File: config.mk
export PLATFORM = ihp-sg13g2
export DESIGN_NAME = seven_seg_scan
export DESIGN_NICKNAME = d
export VERILOG_FILES = /design/src/rtl/seven_seg_pkg.sv /design/src/rtl/seven_seg_scan_tick_gen.sv /design/src/rtl/seven_seg_scan.sv
export SDC_FILE = /design/constraint.sdc
export NUM_CORES = 1
export LEC_CHECK = 0
export BUFFER_PORTS_ARGS = -buffer_cell sg13g2_buf_2
export CAP_MARGIN = 20
export CORE_ASPECT_RATIO = 1.1
export CORE_UTILIZATION = 52
export DETAILED_ROUTE_END_ITERATION = 6
export PLACE_DENSITY = 0.75
export SLEW_MARGIN = 20
export SYNTH_ARGS = -nofsm -noshare
export SYNTH_HDL_FRONTEND = slang
export SYNTH_SLANG_ARGS = --single-unit
File: constraint.sdc
create_clock -name clk -period 2.5 [get_ports clk]
set_input_delay 0.25 -clock clk [delete_from_list [all_inputs] [get_ports clk]]
set_output_delay 0.25 -clock clk [all_outputs]
set_load 0.005 [all_outputs]
File: src/rtl/seven_seg_pkg.sv
// Shared constants and types for the 4-digit common-anode scan path.
package seven_seg_pkg;
  localparam int         NUM_DIGITS = 4;
  localparam logic [6:0] SEG_BLANK  = 7'b1111111;
  localparam logic [3:0] AN_OFF     = 4'b1111;

  typedef logic [1:0] digit_idx_t;

  // Active-low one-cold anode select for the given digit.
  function automatic logic [3:0] an_sel(input digit_idx_t idx);
    return ~(4'b0001 << idx);
  endfunction
endpackage

File: src/rtl/seven_seg_scan_tick_gen.sv
// Enable-gated modulo-DIV counter; tick is high on the cycle the count wraps.
module tick_gen #(
  parameter  int DIV = 10,
  localparam int CW  = (DIV > 1) ? $clog2(DIV) : 1
) (
  input  logic          clk,
  input  logic          rst,
  input  logic          en,
  output logic          tick,
  output logic [CW-1:0] cnt
);
  localparam logic [CW-1:0] LAST = CW'(DIV - 1);

  logic [CW-1:0] cnt_q, cnt_d;

  always_comb begin
    tick  = en && (cnt_q == LAST);
    cnt_d = cnt_q;
    if (en) cnt_d = (cnt_q == LAST) ? '0 : cnt_q + 1'b1;
  end

  always_ff @(posedge clk or posedge rst) begin
    if (rst) cnt_q <= '0;
    else     cnt_q <= cnt_d;
  end

  assign cnt = cnt_q;
endmodule

File: src/rtl/seven_seg_scan.sv
// Double-buffered 4-digit 7-seg scanner with anti-ghost blanking and per-digit blink.
module seven_seg_scan
  import seven_seg_pkg::*;
#(
  parameter int CLK_HZ       = 100_000_000,
  parameter int REFRESH_HZ   = 1000,
  parameter int BLANK_CYCLES = 64,
  parameter int BLINK_HZ     = 2
) (
  input  logic       clk,
  input  logic       rst,
  input  logic [6:0] dig1,
  input  logic [6:0] dig2,
  input  logic [6:0] dig3,
  input  logic [6:0] dig4,
  input  logic       load,
  input  logic [3:0] blink_mask,
  input  logic       enable,
  output logic [6:0] seg,
  output logic [3:0] an,
  output logic       dp,
  output logic       frame_done
);
  localparam int SLOT      = CLK_HZ / REFRESH_HZ;
  localparam int BLINK_DIV = CLK_HZ / (2 * BLINK_HZ);
  localparam int SLOT_W    = (SLOT > 1) ? $clog2(SLOT) : 1;
  localparam int BLINK_W   = (BLINK_DIV > 1) ? $clog2(BLINK_DIV) : 1;
  localparam logic [SLOT_W-1:0] BLANK_LIM = SLOT_W'(BLANK_CYCLES);

  logic               slot_tick, blink_tick;
  logic [SLOT_W-1:0]  slot_cnt;
  logic [BLINK_W-1:0] blink_cnt_unused;

  tick_gen #(.DIV(SLOT)) u_slot (
    .clk(clk), .rst(rst), .en(enable), .tick(slot_tick), .cnt(slot_cnt)
  );

  tick_gen #(.DIV(BLINK_DIV)) u_blink (
    .clk(clk), .rst(rst), .en(enable), .tick(blink_tick), .cnt(blink_cnt_unused)
  );

  logic [6:0] dig_in   [NUM_DIGITS];
  logic [6:0] shadow_q [NUM_DIGITS];
  logic [6:0] active_q [NUM_DIGITS];
  logic       pending_q, pending_d;
  digit_idx_t idx_q;
  logic       phase_q;
  logic [6:0] seg_q, seg_d;
  logic [3:0] an_q, an_d;
  logic       fd_q, boundary;

  assign dig_in[0] = dig1;
  assign dig_in[1] = dig2;
  assign dig_in[2] = dig3;
  assign dig_in[3] = dig4;

  always_comb begin
    boundary  = slot_tick && (idx_q == digit_idx_t'(NUM_DIGITS - 1));
    // A load on the boundary cycle wins, so the new shadow stays pending for next frame.
    pending_d = pending_q;
    if (load)          pending_d = 1'b1;
    else if (boundary) pending_d = 1'b0;
    seg_d = SEG_BLANK;
    an_d  = AN_OFF;
    if (enable && (slot_cnt >= BLANK_LIM) && !(blink_mask[idx_q] && phase_q)) begin
      an_d  = an_sel(idx_q);
      seg_d = active_q[idx_q];
    end
  end

  always_ff @(posedge clk or posedge rst) begin
    if (rst) begin
      for (int i = 0; i < NUM_DIGITS; i++) begin
        shadow_q[i] <= SEG_BLANK;
        active_q[i] <= SEG_BLANK;
      end
      pending_q <= 1'b0;
      idx_q     <= '0;
      phase_q   <= 1'b0;
      seg_q     <= SEG_BLANK;
      an_q      <= AN_OFF;
      fd_q      <= 1'b0;
    end else begin
      for (int i = 0; i < NUM_DIGITS; i++) begin
        if (load)                  shadow_q[i] <= dig_in[i];
        if (boundary && pending_q) active_q[i] <= shadow_q[i];
      end
      pending_q <= pending_d;
      if (slot_tick)  idx_q   <= idx_q + 1'b1;
      if (blink_tick) phase_q <= ~phase_q;
      seg_q <= seg_d;
      an_q  <= an_d;
      fd_q  <= boundary;
    end
  end

  assign seg        = seg_q;
  assign an         = an_q;
  assign dp         = 1'b1;
  assign frame_done = fd_q;
endmodule

# [Word level (Yosys, flattened, before mapping)]
# Index checks and enable logic that the tools add are counted.
[word_totals] word_cells=49 reg_bits=114 out_inout_bits=13 inputBits=36
[op_classes] eq_ne=3 n_addsub=3 bitwise_logic=3 order_cmp=3 n_shift=1 mux=11 reduce_logical=9
[op_table] cell="adder 25 x 1 -> 25 bit (second input constant)" count=1
[op_table] cell="equality test 25 bit (second input constant)" count=1
[op_table] cell="2-to-1 mux 25 bit" count=1
[op_table] cell="2-to-1 mux 7 bit" count=3
[op_table] cell="adder 17 x 1 -> 17 bit (second input constant)" count=1
[op_table] cell="equality test 17 bit (second input constant)" count=1
[op_table] cell="greater-or-equal comparator 17 x 7 -> 1 bit (second input constant)" count=1
[op_table] cell="2-to-1 mux 17 bit" count=1
[op_table] cell="binary-select mux 7 bit (select 2 bit)" count=1
[op_table] cell="logical AND 1 bit" count=7
[op_table] cell="2-to-1 mux 4 bit" count=1
[op_table] cell="inverter 4 bit" count=1
[op_table] cell="left shift 1 x 2 -> 4 bit (first input constant)" count=1
[op_table] cell="greater-or-equal comparator 3 bit (second input constant)" count=1
[op_table] cell="< comparator 2 x 3 -> 1 bit (second input constant)" count=1
[op_table] cell="2-to-1 mux 1 bit" count=3
[op_table] cell="inverter 2 -> 3 bit" count=1
[op_table] cell="adder 2 x 1 -> 2 bit (second input constant)" count=1
[op_table] cell="binary-select mux 1 bit (select 2 bit)" count=1
[op_table] cell="equality test 2 bit (second input constant)" count=1
[op_table] cell="nonzero test 2 bit" count=1
[op_table] cell="logical NOT 1 bit" count=1
[op_table] cell="inverter 1 bit" count=1

# [Longest topological paths before layout]
# Gate-level depths: netlist of run 1.
[depth] word_depth=6 mapped_depth=9 mapped_depth_nobuf=5

# [Cells and area by module]
# From an unflattened synthesis of run 1, not the netlist that was laid out.
[hier_totals] hier_cells=428 hier_area_um2=9175.3
[modules_own_cells] mod="seven_seg_scan" cells_each=232 seq_area_each_um2=3527.2 area_per_inst_um2=5459.5 n_inst=1
[modules_own_cells] mod="tick_gen at u_blink" cells_each=121 seq_area_each_um2=1224.7 area_per_inst_um2=2258.9 n_inst=1
[modules_own_cells] mod="tick_gen at u_slot" cells_each=75 seq_area_each_um2=832.8 area_per_inst_um2=1456.9 n_inst=1

# [Worst setup path before layout of run 1]
# Ideal clock, no wire load.
[synth_timing] path_type="input -> register" startpoint="input enable" endpoint="register active_q[0] (netlist name)" slack_ns=0.969 t_arrival_ns=1.414 stages=9 path_buffers=4 setup_time_ns=0.118 cell_sequence="buf_8 nand4_1 nor3_2 and3_1 buf_8 nand4_1 buf_4 buf_8 mux2_1"
[synth_between] elab_chain_cells=3
[synth_rtl] item="from (decl)" line_no="seven_seg_scan.sv:18" rtl="input logic enable,"
[synth_rtl] item="logical AND 1 bit" line_no="seven_seg_scan_tick_gen.sv:17" rtl="tick = en && (cnt_q == LAST);"
[synth_rtl] item="logical AND 1 bit" line_no="seven_seg_scan.sv:58" rtl="boundary = slot_tick && (idx_q == digit_idx_t'(NUM_DIGITS - 1));"
[synth_rtl] item="logical AND 1 bit" line_no="seven_seg_scan.sv:86" rtl="if (boundary && pending_q) active_q[i] <= shadow_q[i];"
[synth_rtl] item="to (signal, indexed assignment)" line_no="seven_seg_scan.sv:86"
[synth_rtl] item="to (decl)" line_no="seven_seg_scan.sv:44" rtl="logic [6:0] active_q [NUM_DIGITS];"
# Every way passes these cells.
# A chain may end at the register's enable or synchronous reset.

# [Worst setup path in the final report of run 1]
[layout_timing] startpoint="register u_slot.cnt_q[1] (netlist: u_slot.cnt[1])" endpoint="register active_q[4] (netlist name)"
[layout_between] elab_chain_cells=4
[layout_rtl] item="from (decl)" line_no="seven_seg_scan_tick_gen.sv:14" rtl="logic [CW-1:0] cnt_q, cnt_d;"
[layout_rtl] item="from (signal assigned)" line_no="seven_seg_scan_tick_gen.sv:24" rtl="else cnt_q <= cnt_d;"
[layout_rtl] item="equality test 17 bit" line_no="seven_seg_scan_tick_gen.sv:17"
[layout_rtl] item="logical AND 1 bit" line_no="seven_seg_scan_tick_gen.sv:17"
[layout_rtl] item="logical AND 1 bit" line_no="seven_seg_scan.sv:58"
[layout_rtl] item="logical AND 1 bit" line_no="seven_seg_scan.sv:86"
# Every way passes these cells.

==> results of run 1 <==
-- state kept, by name, indices dropped and copies added (netlist names) --
signal,count
frame_done,1
active_q,28
pending_q,1
seg,7
an,4
u_slot.cnt,17
shadow_q,28
idx_q,2
phase_q,1
u_blink.cnt,25
-- report_power, final --
group | internal [mW] | switching (mW)
logic | 0.121 | 0.114
clock network | 0.964 | 0.562
registers | 2.64 | 0.0799
total | 3.73 | 0.756
-- path summary, 6_finish.rpt --
path	end	cells after the start	slack (ns)
worst max-delay path	active_q[4]	6	0.60
worst max register to register	active_q[4]	6	0.60
max in group asynchronous	seg[5]	5	1.65
worst min register to register	u_blink.cnt[2]	1	0.29
min in group asynchronous	u_blink.cnt[0]	2	0.14
worst min-delay path	u_slot.cnt[3]	3	0.11
-- routing by layer --
layer	GRT usage, %	vias up
Metal1	-	1789
Metal2	18.8	1475
Metal3	10.8	42
Metal4	0	0
Metal5	0	-
-- cell usage after synthesis --
master,n
and2_1,2
mux2_1,28
nor2_1,52
or2_1,2
nand2_1,13
a21oi_1,29
and3_1,5
nand3b_1,2
and4_1,2
nor3_2,1
xor2_1,18
tiehi,1
or4_1,1
nand3_1,17
buf_4,1
nor4_1,3
o21ai_1,3
mux4_1,8
inv_1,23
a21o_1,1
nor2b_1,9
buf_8,4
dfrbpq_1,114
nor3_1,10
xnor2_1,24
buf_1,15
nand4_1,17
or3_1,1
-- layout make-up --
type	count	area [sq um]
inverters	23	125
clock inverters	14	76.2
repair buffers	118	1220
clock buffers	49	856
fillers	717	5580
flip-flops and latches	114	5580
multi-input cells	248	2940
tie cells	1	7.26
-- tightest hold or removal path, delay by kind of cell --
family        cells  cell delay (ns)
simple gates      1             0.11
buf+inv           1             0.06
xor+xnor          1             0.08
-- metrics by stage --
stage               cell area [sq um]  utilization, %  hold slack [ns]  worst slack [ns]  std cells
global route                    10800            66.0           0.0997             0.420        567
floorplan                        8870               -            0.256            0.0868        406
CTS                             10800            66.0           0.0998             0.584        567
detailed placement               9390            57.3            0.271             0.554        474
finish                          10800            66.0            0.108             0.601        567
global placement                 9390            57.3            0.272             0.572        474
-- kinds of logic after synthesis --
group	share of synthesized area (%)
AND/OR/NAND/NOR	13.7
flip-flops	62.9
buffers and inverters	3.86
XOR/XNOR	6.87
multiplexers	9.16
AO/OA/AOI/OAI	3.41
other	0.0818
==> metrics.cfg, run 1 <==
[clocking]
cts_tree = done
cts_root_buf = buf_4
cts_setup_buffers = 0
cts_hold_buf = 30
max-clock-path-buffers = 3
ctsResizeCount = 0
cts_max_level = 5
cts_buffers = 49
cts_sinks = 114
path_clk_slew_ns = 0.04
worstSkewPairLatency_ns = 0.42

[pwr]
ir_worst_vdd_v = 0.00609
p_leak_nw = 431
power.total_mw = 4.48
p_per_area_mw_per_mm2 = 415

[sta]
drv_fanout = 1
slew_headroom_pct = 85.2
fin_worst_skew_ns = 0.00930
slew_violations = 0
fin_crit_sh_pct = 76.0
tightest_slew_ns = 0.371
rsz0062_at_grt = false
tns_ns = 0
fmax_ghz = 0.527
finalSetupViolCount = 0
finalHoldViolations = 0
finalCriticalPeriod_ns = 1.90

[global_routing]
track_usage_pct = 7.14
antenna_found_initial = 0
grt_pass1_wl_mm = 22.4
grt_max_degree = 17
grt_pass1_vias = 3607
overflow = 0

[detailed_routing]
via_count = 3306
drc_errors = 0
antenna_left = 0
viasPerCell = 5.83
wl_metal2_mm = 7.65
drt_iter0_drc = 159
wl_metal3_mm = 5.80
wl_per_cell_microns = 24.0
top_layer_used = Metal4
wl_mm = 13.6
dr_wl_metal4_microns = 181
drt-pass1-iter-count = 4

[die]
core-area_sq_mm = 0.0164
die_y_microns = 172
initial_core_util_pct = 54.2
dieWidth_microns = 160
tap_cells = 0
dieArea_sq_mm = 0.0274
boundaryPins = 49
num_rows = 35

[yosys]
ys_types = 28
ys_warn_count = 1
synth_area_sq_mm = 0.00887
yosys.area.top_type = dfrbpq_1
synthTopCellsByArea = dfrbpq_1 63%, mux2_1 5.7%, nor2_1 4.3%, xnor2_1 3.9%, mux4_1 3.4%
yosysTopAreaCellShare_pct = 62.9
syn-instance-count = 406
ys_seq_area_share_pct = 62.9
synth_seq_cells = 114
syn_nets = 442
avgSynthCellArea_sq_um = 21.9

[critical_path]
crit_chain = nand4_1, nor3_2, and3_1, nand4_1, buf_1, mux2_1
critPathTopFamily = simple AND/OR/NAND/NOR gates
cpPeakStageDelay_ns = 0.37
cp_slowest_cell = nand4_1
critical_path.startpoint = u_slot.cnt[1]
required_ns = 2.80
cp_max_fo = 8
cp_common_cell = nand4_1
critPathBufInv = 1
cp.arrival_ns = 2.20
r2r_start = u_slot.cnt[1]
cp-start-kind = flop
cp-end-kind = flop
crit_type = flop to flop

[final_layout]
area_delta_synth_final_pct = 21.8
finalNetCount = 591
mostFrequentLayoutCell = dfrbpq_1
layout_common_cells = 114 x dfrbpq_1, 52 x nor2_1, 50 x buf_2, 38 x buf_1, 37 x inv_1
drive_gt1_share_pct = 17.6
n_antenna_cell = 0

[hold_path]
min_path_type = input port to flop
min_from = enable

[status]
status = finished with violations
violations = max-fanout violations

[placed_design]
hpwlAfterDp_mm = 9.16
place.gp.congestion = 0.499
io_buffers = 47

[run]
cap_violations = 0

No activity file was read; power rests on OpenSTA's default activity.
==> run 2: changes to the inputs <==
==> constraint.sdc (replaced) <==
create_clock -name clk -period 1.5 [get_ports clk]
set_input_delay 0.15 -clock clk [delete_from_list [all_inputs] [get_ports clk]]
set_output_delay 0.15 -clock clk [all_outputs]
set_load 0.005 [all_outputs]
==> run 2 against run 1 <==
Net effect:
- the run still ends with max-fanout violations unresolved
- global-route usage grew 0.17 points
- largest power group unchanged
- critical path type unchanged
- first-iteration DRC count shrank 21%
- design area grew 1.6%
- critical endpoint is now active_q[20]
==> metrics.cfg, run 2 (synthesis results as in run 1) <==
[global_routing]
grt_max_degree = 17  ; unchanged
grt_pass1_vias = 3618  ; was 3607
grt_pass1_wl_mm = 23.2  ; was 22.4 mm
overflow = 0  ; unchanged
track_usage_pct = 7.31  ; was 7.14%
antenna_found_initial = 0  ; unchanged

[detailed_routing]
drt_iter0_drc = 125  ; was 159
viasPerCell = 5.73  ; was 5.83
wl_metal3_mm = 5.87  ; was 5.80 mm
wl_per_cell_microns = 24.0  ; about the same
wl_metal2_mm = 8.07  ; was 7.65 mm
drc_errors = 0  ; unchanged
wl_mm = 14.1  ; was 13.6 mm
top_layer_used = Metal4  ; unchanged
drt-pass1-iter-count = 4  ; unchanged
antenna_left = 0  ; unchanged
dr_wl_metal4_microns = 130  ; was 181 microns
via_count = 3355  ; was 3306

[critical_path]
rrSetupSlack_ns = 0.11  ; was 0.60 ns
r2r_cells = 7  ; was 6
crit_type = flop to flop  ; unchanged
cp_max_fo = 8  ; unchanged
cp-end-kind = flop  ; unchanged
rr_endpoint = active_q[20]  ; was active_q[4]
required_ns = 1.80  ; was 2.80 ns
r2r_start = u_slot.cnt[11]  ; was u_slot.cnt[1]
cp-start-kind = flop  ; unchanged
cp.arrival_ns = 1.69  ; was 2.20 ns

[final_layout]
final_cells = 586  ; was 567
finalNetCount = 610  ; was 591
n_antenna_cell = 0  ; unchanged
regArea_sq_mm = 0.00558  ; unchanged
final_area_sq_mm = 0.0110  ; was 0.0108 sq mm
mostFrequentLayoutCell = dfrbpq_1  ; unchanged
area_delta_synth_final_pct = 23.8  ; was 21.8%
fill_cells = 736  ; was 717
multi_input_area_sq_mm = 0.00294  ; unchanged
layout_common_cells = 114 x dfrbpq_1, 52 x nor2_1, 52 x buf_2, 51 x buf_1, 36 x inv_1  ; was 114 x dfrbpq_1, 52 x nor2_1, 50 x buf_2, 38 x buf_1, 37 x inv_1
finalCoreUtilization_pct = 67.1  ; was 66.0%
drive_gt1_share_pct = 17.7  ; was 17.6%

[clocking]
cts_setup_buffers = 0  ; unchanged
max-clock-path-buffers = 3  ; unchanged
worstSkewPairLatency_ns = 0.43  ; was 0.42 ns
cts_tree = done  ; unchanged
cts_root_buf = buf_4  ; unchanged
cts_buffers = 49  ; unchanged
path_clk_slew_ns = 0.03  ; was 0.04 ns
cts_max_level = 5  ; unchanged
cts_sinks = 114  ; unchanged

[status]
violations = max-fanout violations  ; unchanged
status = finished with violations  ; unchanged

[pwr]
p_clk_share_pct = 33.8  ; was 34.1%
p_int_mw = 6.23  ; was 3.73 mW
swShare_pct = 16.5  ; was 16.9%
p_per_area_mw_per_mm2 = 679  ; was 415 mW/mm^2
seqPwrFrac_pct = 60.7  ; about the same
p_comb_share_pct = 5.5  ; was 5.3%
p_leak_nw = 418  ; was 431 nW
ir_worst_vdd_v = 0.00981  ; was 0.00609 V
switching_power_mw = 1.23  ; was 0.756 mW

[placed_design]
postPlaceCellArea_sq_mm = 0.00951  ; was 0.00939 sq mm
hpwlAfterDp_mm = 9.70  ; was 9.16 mm
place.gp.congestion = 0.492  ; was 0.499
dp.cells = 490  ; was 474
io_buffers = 47  ; unchanged

[die]
boundaryPins = 49  ; unchanged
dieWidth_microns = 160  ; unchanged
num_rows = 35  ; unchanged
core-area_sq_mm = 0.0164  ; unchanged
tap_cells = 0  ; unchanged
die_y_microns = 172  ; unchanged
dieArea_sq_mm = 0.0274  ; unchanged
initial_core_util_pct = 54.2  ; unchanged

[sta]
finalCriticalPeriod_ns = 1.39  ; was 1.90 ns
slew_violations = 0  ; unchanged
tightest_slew_ns = 0.317  ; was 0.371 ns
fin_crit_sh_pct = 92.6  ; was 76.0%
drv_fanout = 1  ; unchanged
tns_ns = 0  ; unchanged
hold_slack_ns = 0.0331  ; was 0.108 ns
fmax_ghz = 0.720  ; was 0.527 GHz
rsz0062_at_grt = false  ; unchanged
finalHoldViolations = 0  ; unchanged
fin_worst_skew_ns = 0.0127  ; was 0.00930 ns
slew_headroom_pct = 87.4  ; was 85.2%
finalSetupViolCount = 0  ; unchanged

[hold_path]
min_path_type = input port to flop  ; unchanged
holdPathStages = 4  ; was 3
min_to = pending_q  ; was u_slot.cnt[3]
min_from = load  ; was enable

[run]
cap_violations = 0  ; unchanged

run 2: cell types whose count changed in the layout (fill, tap and decap cells not counted):
cell | previous run | this run
buf_1 | 38 | 51
inv_1 | 37 | 36
inv_2 | 0 | 1
buf_2 | 50 | 52
dlygate4sd3_1 | 30 | 33
buf_4 | 33 | 34
run 2: worst max-delay path by stage:
stage	slack, ns	from	endpoint	cells past startpoint
6_report	0.11	u_slot.cnt[11]	active_q[20]	7
5_1_grt	0.01	u_blink.cnt[0]	u_blink.cnt[14]	7
4_1_cts	0.09	u_slot.cnt[11]	active_q[19]	7
3_5_place_dp	0.10	u_slot.cnt[11]	active_q[19]	7
3_3_place_gp	0.11	u_slot.cnt[11]	active_q[4]	7
2_1_floorplan	0.07	enable	active_q[0]	9
run 2: final cells by class:
type / instances / share of cell area, %
sequential: 114 / 50.8
timing repair buffer: 137 / 12.7
multi-input combinational: 248 / 26.8
tie: 1 / 0.0661
clock inverter: 14 / 0.694
clock buffer: 49 / 7.80
inverter: 23 / 1.16
run 2: layer usage:
layer	GRT usage, %	up-vias
Metal5	0	-
Metal4	0	0
Metal3	10.7	21
Metal2	19.8	1498
Metal1	-	1836
run 2: power by group through the flow:
| stage | clock network (mW) | logic, mW | registers, mW |
|---|---|---|---|
| 6_report | 2.52 | 0.413 | 4.53 |
| 5_1_grt | 2.73 | 0.463 | 4.55 |
| 4_1_cts | 2.54 | 0.411 | 4.53 |
| 3_5_place_dp | 0 | 0.351 | 4.57 |
| 3_3_place_gp | 0 | 0.334 | 4.56 |
| 2_1_floorplan | 0 | 0.237 | 4.54 |
run 2: critical path, stage by stage (launching register included):
cell and delay, ns:
dfrbpq_1 0.22, or4_1 0.22, nor3_1 0.11, and3_1 0.17, nand4_1 0.12, buf_4 0.13
buf_1 0.14, mux2_1 0.16
run 2: stage by stage:
stage	total power, mW	setup slack (ns)
after floorplan	4.77	0.0685
after global placement	4.89	0.110
after detailed placement	4.92	0.102
after CTS	7.48	0.0886
after global routing	7.74	0.0127
final	7.46	0.111
run 2: repair_timing:
| item | CTS | global route |
|---|---|---|
| gates resized for setup | 0 | 3 |
| endpoints found under the setup margin | 0 | 6 |
| endpoints found under the hold margin | 32 | 0 |
| hold buffers | 33 | 0 |
==> run 3: changes to the inputs <==
--- a/config.mk
+++ b/config.mk
@@ -5,6 +5,7 @@
 export SDC_FILE = /design/constraint.sdc
 export NUM_CORES = 1
 export LEC_CHECK = 0
+export ABC_AREA = 1
 export BUFFER_PORTS_ARGS = -buffer_cell sg13g2_buf_2
 export CAP_MARGIN = 20
 export CORE_ASPECT_RATIO = 1.1
==> run 3 against run 2 <==
Net effect:
- the run still ends with max-fanout violations unresolved
- synthesized cell count rose by 30%
- core utilization down 1.4 points
- largest power group unchanged
- worst hold slack improved by 0.054 ns
- area after synthesis up 2.3%
- register-to-register slack gained 0.03 ns
- worst setup slack improved by 0.027 ns
- final cell count rose by 21%
- sequential share of layout area down 0.96 points
- sequential power barely moved
- first-iteration DRC count increased by 74%
- flip-flop and latch count stayed put
- critical endpoint is now active_q[11]
- power increased by 1.6%
==> metrics.cfg, run 3 <==
[critical_path]
crit_chain = nand2_2, nor3_1, nand4_1, nor3_2, nand3_1, buf_1, buf_2, o21ai_1  ; was or4_1, nor3_1, and3_1, nand4_1, buf_4, buf_1, mux2_1
cp_max_fo = 7  ; was 8
crit_type = flop to flop  ; unchanged
cp-start-kind = flop  ; unchanged
required_ns = 1.78  ; was 1.80 ns
cp.arrival_ns = 1.64  ; was 1.69 ns
cpPeakStageDelay_ns = 0.22  ; about the same
critPathTopFamily = simple AND/OR/NAND/NOR gates  ; unchanged
cp-end-kind = flop  ; unchanged
critPathBufInv = 2  ; unchanged
cp_slowest_cell = dfrbpq_1  ; unchanged

[detailed_routing]
dr_wl_metal4_microns = 427  ; was 130 microns
wl_metal3_mm = 6.26  ; was 5.87 mm
drc_errors = 0  ; unchanged
antenna_left = 0  ; unchanged
wl_mm = 15.4  ; was 14.1 mm
via_count = 3960  ; was 3355
drt-pass1-iter-count = 4  ; unchanged
viasPerCell = 5.59  ; was 5.73
wl_per_cell_microns = 21.8  ; was 24.0 microns
drt_iter0_drc = 217  ; was 125
wl_metal2_mm = 8.74  ; was 8.07 mm

[pwr]
seqPwrFrac_pct = 60.0  ; was 60.7%
p_comb_share_pct = 6.6  ; was 5.5%
swShare_pct = 17.4  ; was 16.5%
p_leak_nw = 441  ; was 418 nW
p_clk_share_pct = 33.4  ; was 33.8%
power.total_mw = 7.58  ; was 7.46 mW
p_per_area_mw_per_mm2 = 677  ; was 679 mW/mm^2
p_int_mw = 6.26  ; was 6.23 mW
ir_worst_vdd_v = 0.0134  ; was 0.00981 V
switching_power_mw = 1.32  ; was 1.23 mW

[sta]
drv_fanout = 1  ; unchanged
tns_ns = 0  ; unchanged
fin_crit_sh_pct = 90.8  ; was 92.6%
rsz0062_at_grt = false  ; unchanged
slew_violations = 0  ; unchanged
fin_worst_skew_ns = 0.0113  ; was 0.0127 ns
finalSetupViolCount = 0  ; unchanged
fmax_ghz = 0.734  ; was 0.720 GHz
finalHoldViolations = 0  ; unchanged
finalCriticalPeriod_ns = 1.36  ; was 1.39 ns
tightest_slew_ns = 0.230  ; was 0.317 ns
slew_headroom_pct = 90.8  ; was 87.4%

[yosys]
ys_types = 28  ; unchanged
yosys.area.top_type = dfrbpq_1  ; unchanged
yosysTopAreaCellShare_pct = 61.5  ; was 62.9%
synthTopCellsByArea = dfrbpq_1 62%, nand2_1 5.2%, nor2_1 4.9%, o21ai_1 4.8%, inv_1 4.3%  ; was dfrbpq_1 63%, mux2_1 5.7%, nor2_1 4.3%, xnor2_1 3.9%, mux4_1 3.4%
synth-simple-area-share_pct = 19.8  ; was 13.7%
synthMuxAreaShare_pct = 0  ; was 9.16%
avgSynthCellArea_sq_um = 17.3  ; was 21.9 sq um
synth_seq_cells = 114  ; unchanged
syn_nets = 562  ; was 442
syn-instance-count = 526  ; was 406
synth_xor_area_share_pct = 2.88  ; was 6.87%
synthTopCellsByCount = 114 x dfrbpq_1, 71 x inv_1, 65 x nand2_1  ; was 114 x dfrbpq_1, 52 x nor2_1, 29 x a21oi_1
synth_area_sq_mm = 0.00908  ; was 0.00887 sq mm
ys_seq_area_share_pct = 61.5  ; was 62.9%
ys_warn_count = 1  ; unchanged
synth_comb_area_leader = simple AND/OR/NAND/NOR gates  ; unchanged
synthFlopType = dfrbpq_1  ; unchanged
synth_compound_area_share_pct = 9.24  ; was 3.41%
post-synth-top-count-cell = dfrbpq_1  ; unchanged

[placed_design]
io_buffers = 47  ; unchanged
hpwlAfterDp_mm = 10.7  ; was 9.70 mm
place.gp.congestion = 0.486  ; was 0.492

[clocking]
path_clk_slew_ns = 0.04  ; was 0.03 ns
cts_tree = done  ; unchanged
max-clock-path-buffers = 3  ; unchanged
cts_max_level = 5  ; unchanged
cts_root_buf = buf_4  ; unchanged
worstSkewPairLatency_ns = 0.43  ; about the same
cts_buffers = 49  ; unchanged
cts_sinks = 114  ; unchanged

[die]
tap_cells = 0  ; unchanged
boundaryPins = 49  ; unchanged
core-area_sq_mm = 0.0170  ; was 0.0164 sq mm
num_rows = 36  ; was 35
initial_core_util_pct = 53.2  ; was 54.2%
dieArea_sq_mm = 0.0279  ; was 0.0274 sq mm
die_y_microns = 174  ; was 172 microns
dieWidth_microns = 161  ; was 160 microns

[final_layout]
area_delta_synth_final_pct = 23.4  ; was 23.8%
finalNetCount = 733  ; was 610
layout_common_cells = 114 x dfrbpq_1, 84 x inv_1, 65 x nand2_1, 61 x nor2_1, 56 x buf_1  ; was 114 x dfrbpq_1, 52 x nor2_1, 52 x buf_2, 51 x buf_1, 36 x inv_1
drive_gt1_share_pct = 16.9  ; was 17.7%
mostFrequentLayoutCell = dfrbpq_1  ; unchanged
n_antenna_cell = 0  ; unchanged
fill_cells = 815  ; was 736

[status]
violations = max-fanout violations  ; unchanged
status = finished with violations  ; unchanged

[global_routing]
grt_pass1_wl_mm = 25.0  ; was 23.2 mm
antenna_found_initial = 0  ; unchanged
grt_max_degree = 17  ; unchanged
overflow = 0  ; unchanged
track_usage_pct = 7.65  ; was 7.31%
grt_pass1_vias = 4027  ; was 3618

[run]
cap_violations = 0  ; unchanged

[hold_path]
min_path_type = input port to flop  ; unchanged

## run 3: cell types whose count changed after synthesis, moves of 6 or more
cell	before	now
a21oi_1	29	42
inv_1	23	71
mux2_1	28	0
mux4_1	8	0
nand2_1	13	65
nand2_2	0	6
nand2b_1	0	18
nand3_1	17	9
nand4_1	17	7
nor2_1	52	61
nor3_1	10	17
o21ai_1	3	48
xnor2_1	24	11
xor2_1	18	7
## run 3: cell families (layout without fill, tap and decap cells)
kind of cell              after synthesis  after routing
AOI/OAI and AO/OA                      92             92
buffers and inverters                  89            272
and+or+nand+nor                       212            212
DFF                                   114            114
xor gates and xnor gates               18             18
other                                   1              1
## run 3: metrics by stage
stage	area (sq um)	hold slack, ns	utilization [%]	cells	setup WS [ns]
2_1_floorplan	9080	0.226	-	526	0.143
3_3_place_gp	9690	0.276	56.9	609	0.130
3_5_place_dp	9690	0.276	56.9	609	0.0720
4_1_cts	11100	0.00414	65.2	702	0.0239
5_1_grt	11200	0.0860	65.7	709	0.0150
6_report	11200	0.0873	65.7	709	0.138
## run 3: what timing repair did
action	in CTS	in global routing
hold buffers	30	1
gates resized for setup	0	3
setup buffers	0	6
endpoints found under the setup margin	0	11
endpoints found under the hold margin	28	1
## run 3: layout make-up
class	instances	area, sq um	area share, %
Clock buffer	49	856	7.65
Clock inverter	14	76.2	0.680
Inverter	71	388	3.47
Multi-Input combinational cell	322	2900	25.9
Sequential cell	114	5580	49.9
Tie cell	1	7.26	0.0648
Timing Repair Buffer	138	1390	12.4
## run 3: path summary, 6_finish.rpt
kind | endpoint | cells past startpoint | slack (ns) | start
worst max-delay path | active_q[11] | 8 | 0.14 | u_slot.cnt[1]
worst min-delay path | shadow_q[25] | 3 | 0.09 | load
worst max register to register | active_q[11] | 8 | 0.14 | u_slot.cnt[1]
worst min register to register | active_q[23] | 2 | 0.29 | active_q[23]
max in group asynchronous | seg[3] | 4 | 0.99 | rst
min in group asynchronous | u_slot.cnt[10] | 3 | 0.14 | rst
## run 3: tightest hold or removal path, delay by kind of cell
kind	cells	cell delay (ns)
compound gates	1	0.08
buf+inv	2	0.24
## run 3: power groups by stage
| stage | Clock [mW] | Combinational, mW | Sequential (mW) |
|---|---|---|---|
| global placement | 0 | 0.413 | 4.58 |
| detailed placement | 0 | 0.427 | 4.59 |
| finish | 2.53 | 0.499 | 4.55 |
| floorplan | 0 | 0.323 | 4.55 |
| global route | 2.74 | 0.560 | 4.57 |
| CTS | 2.56 | 0.491 | 4.55 |
## run 3: routing by layer
layer   global-route usage, %  up-vias  share of wire, %
Metal5                      0        -             0.091
Metal4                      0        2               2.8
Metal3                   11.1       89                41
Metal2                   20.6     1741                57
Metal1                      -     2128                 -
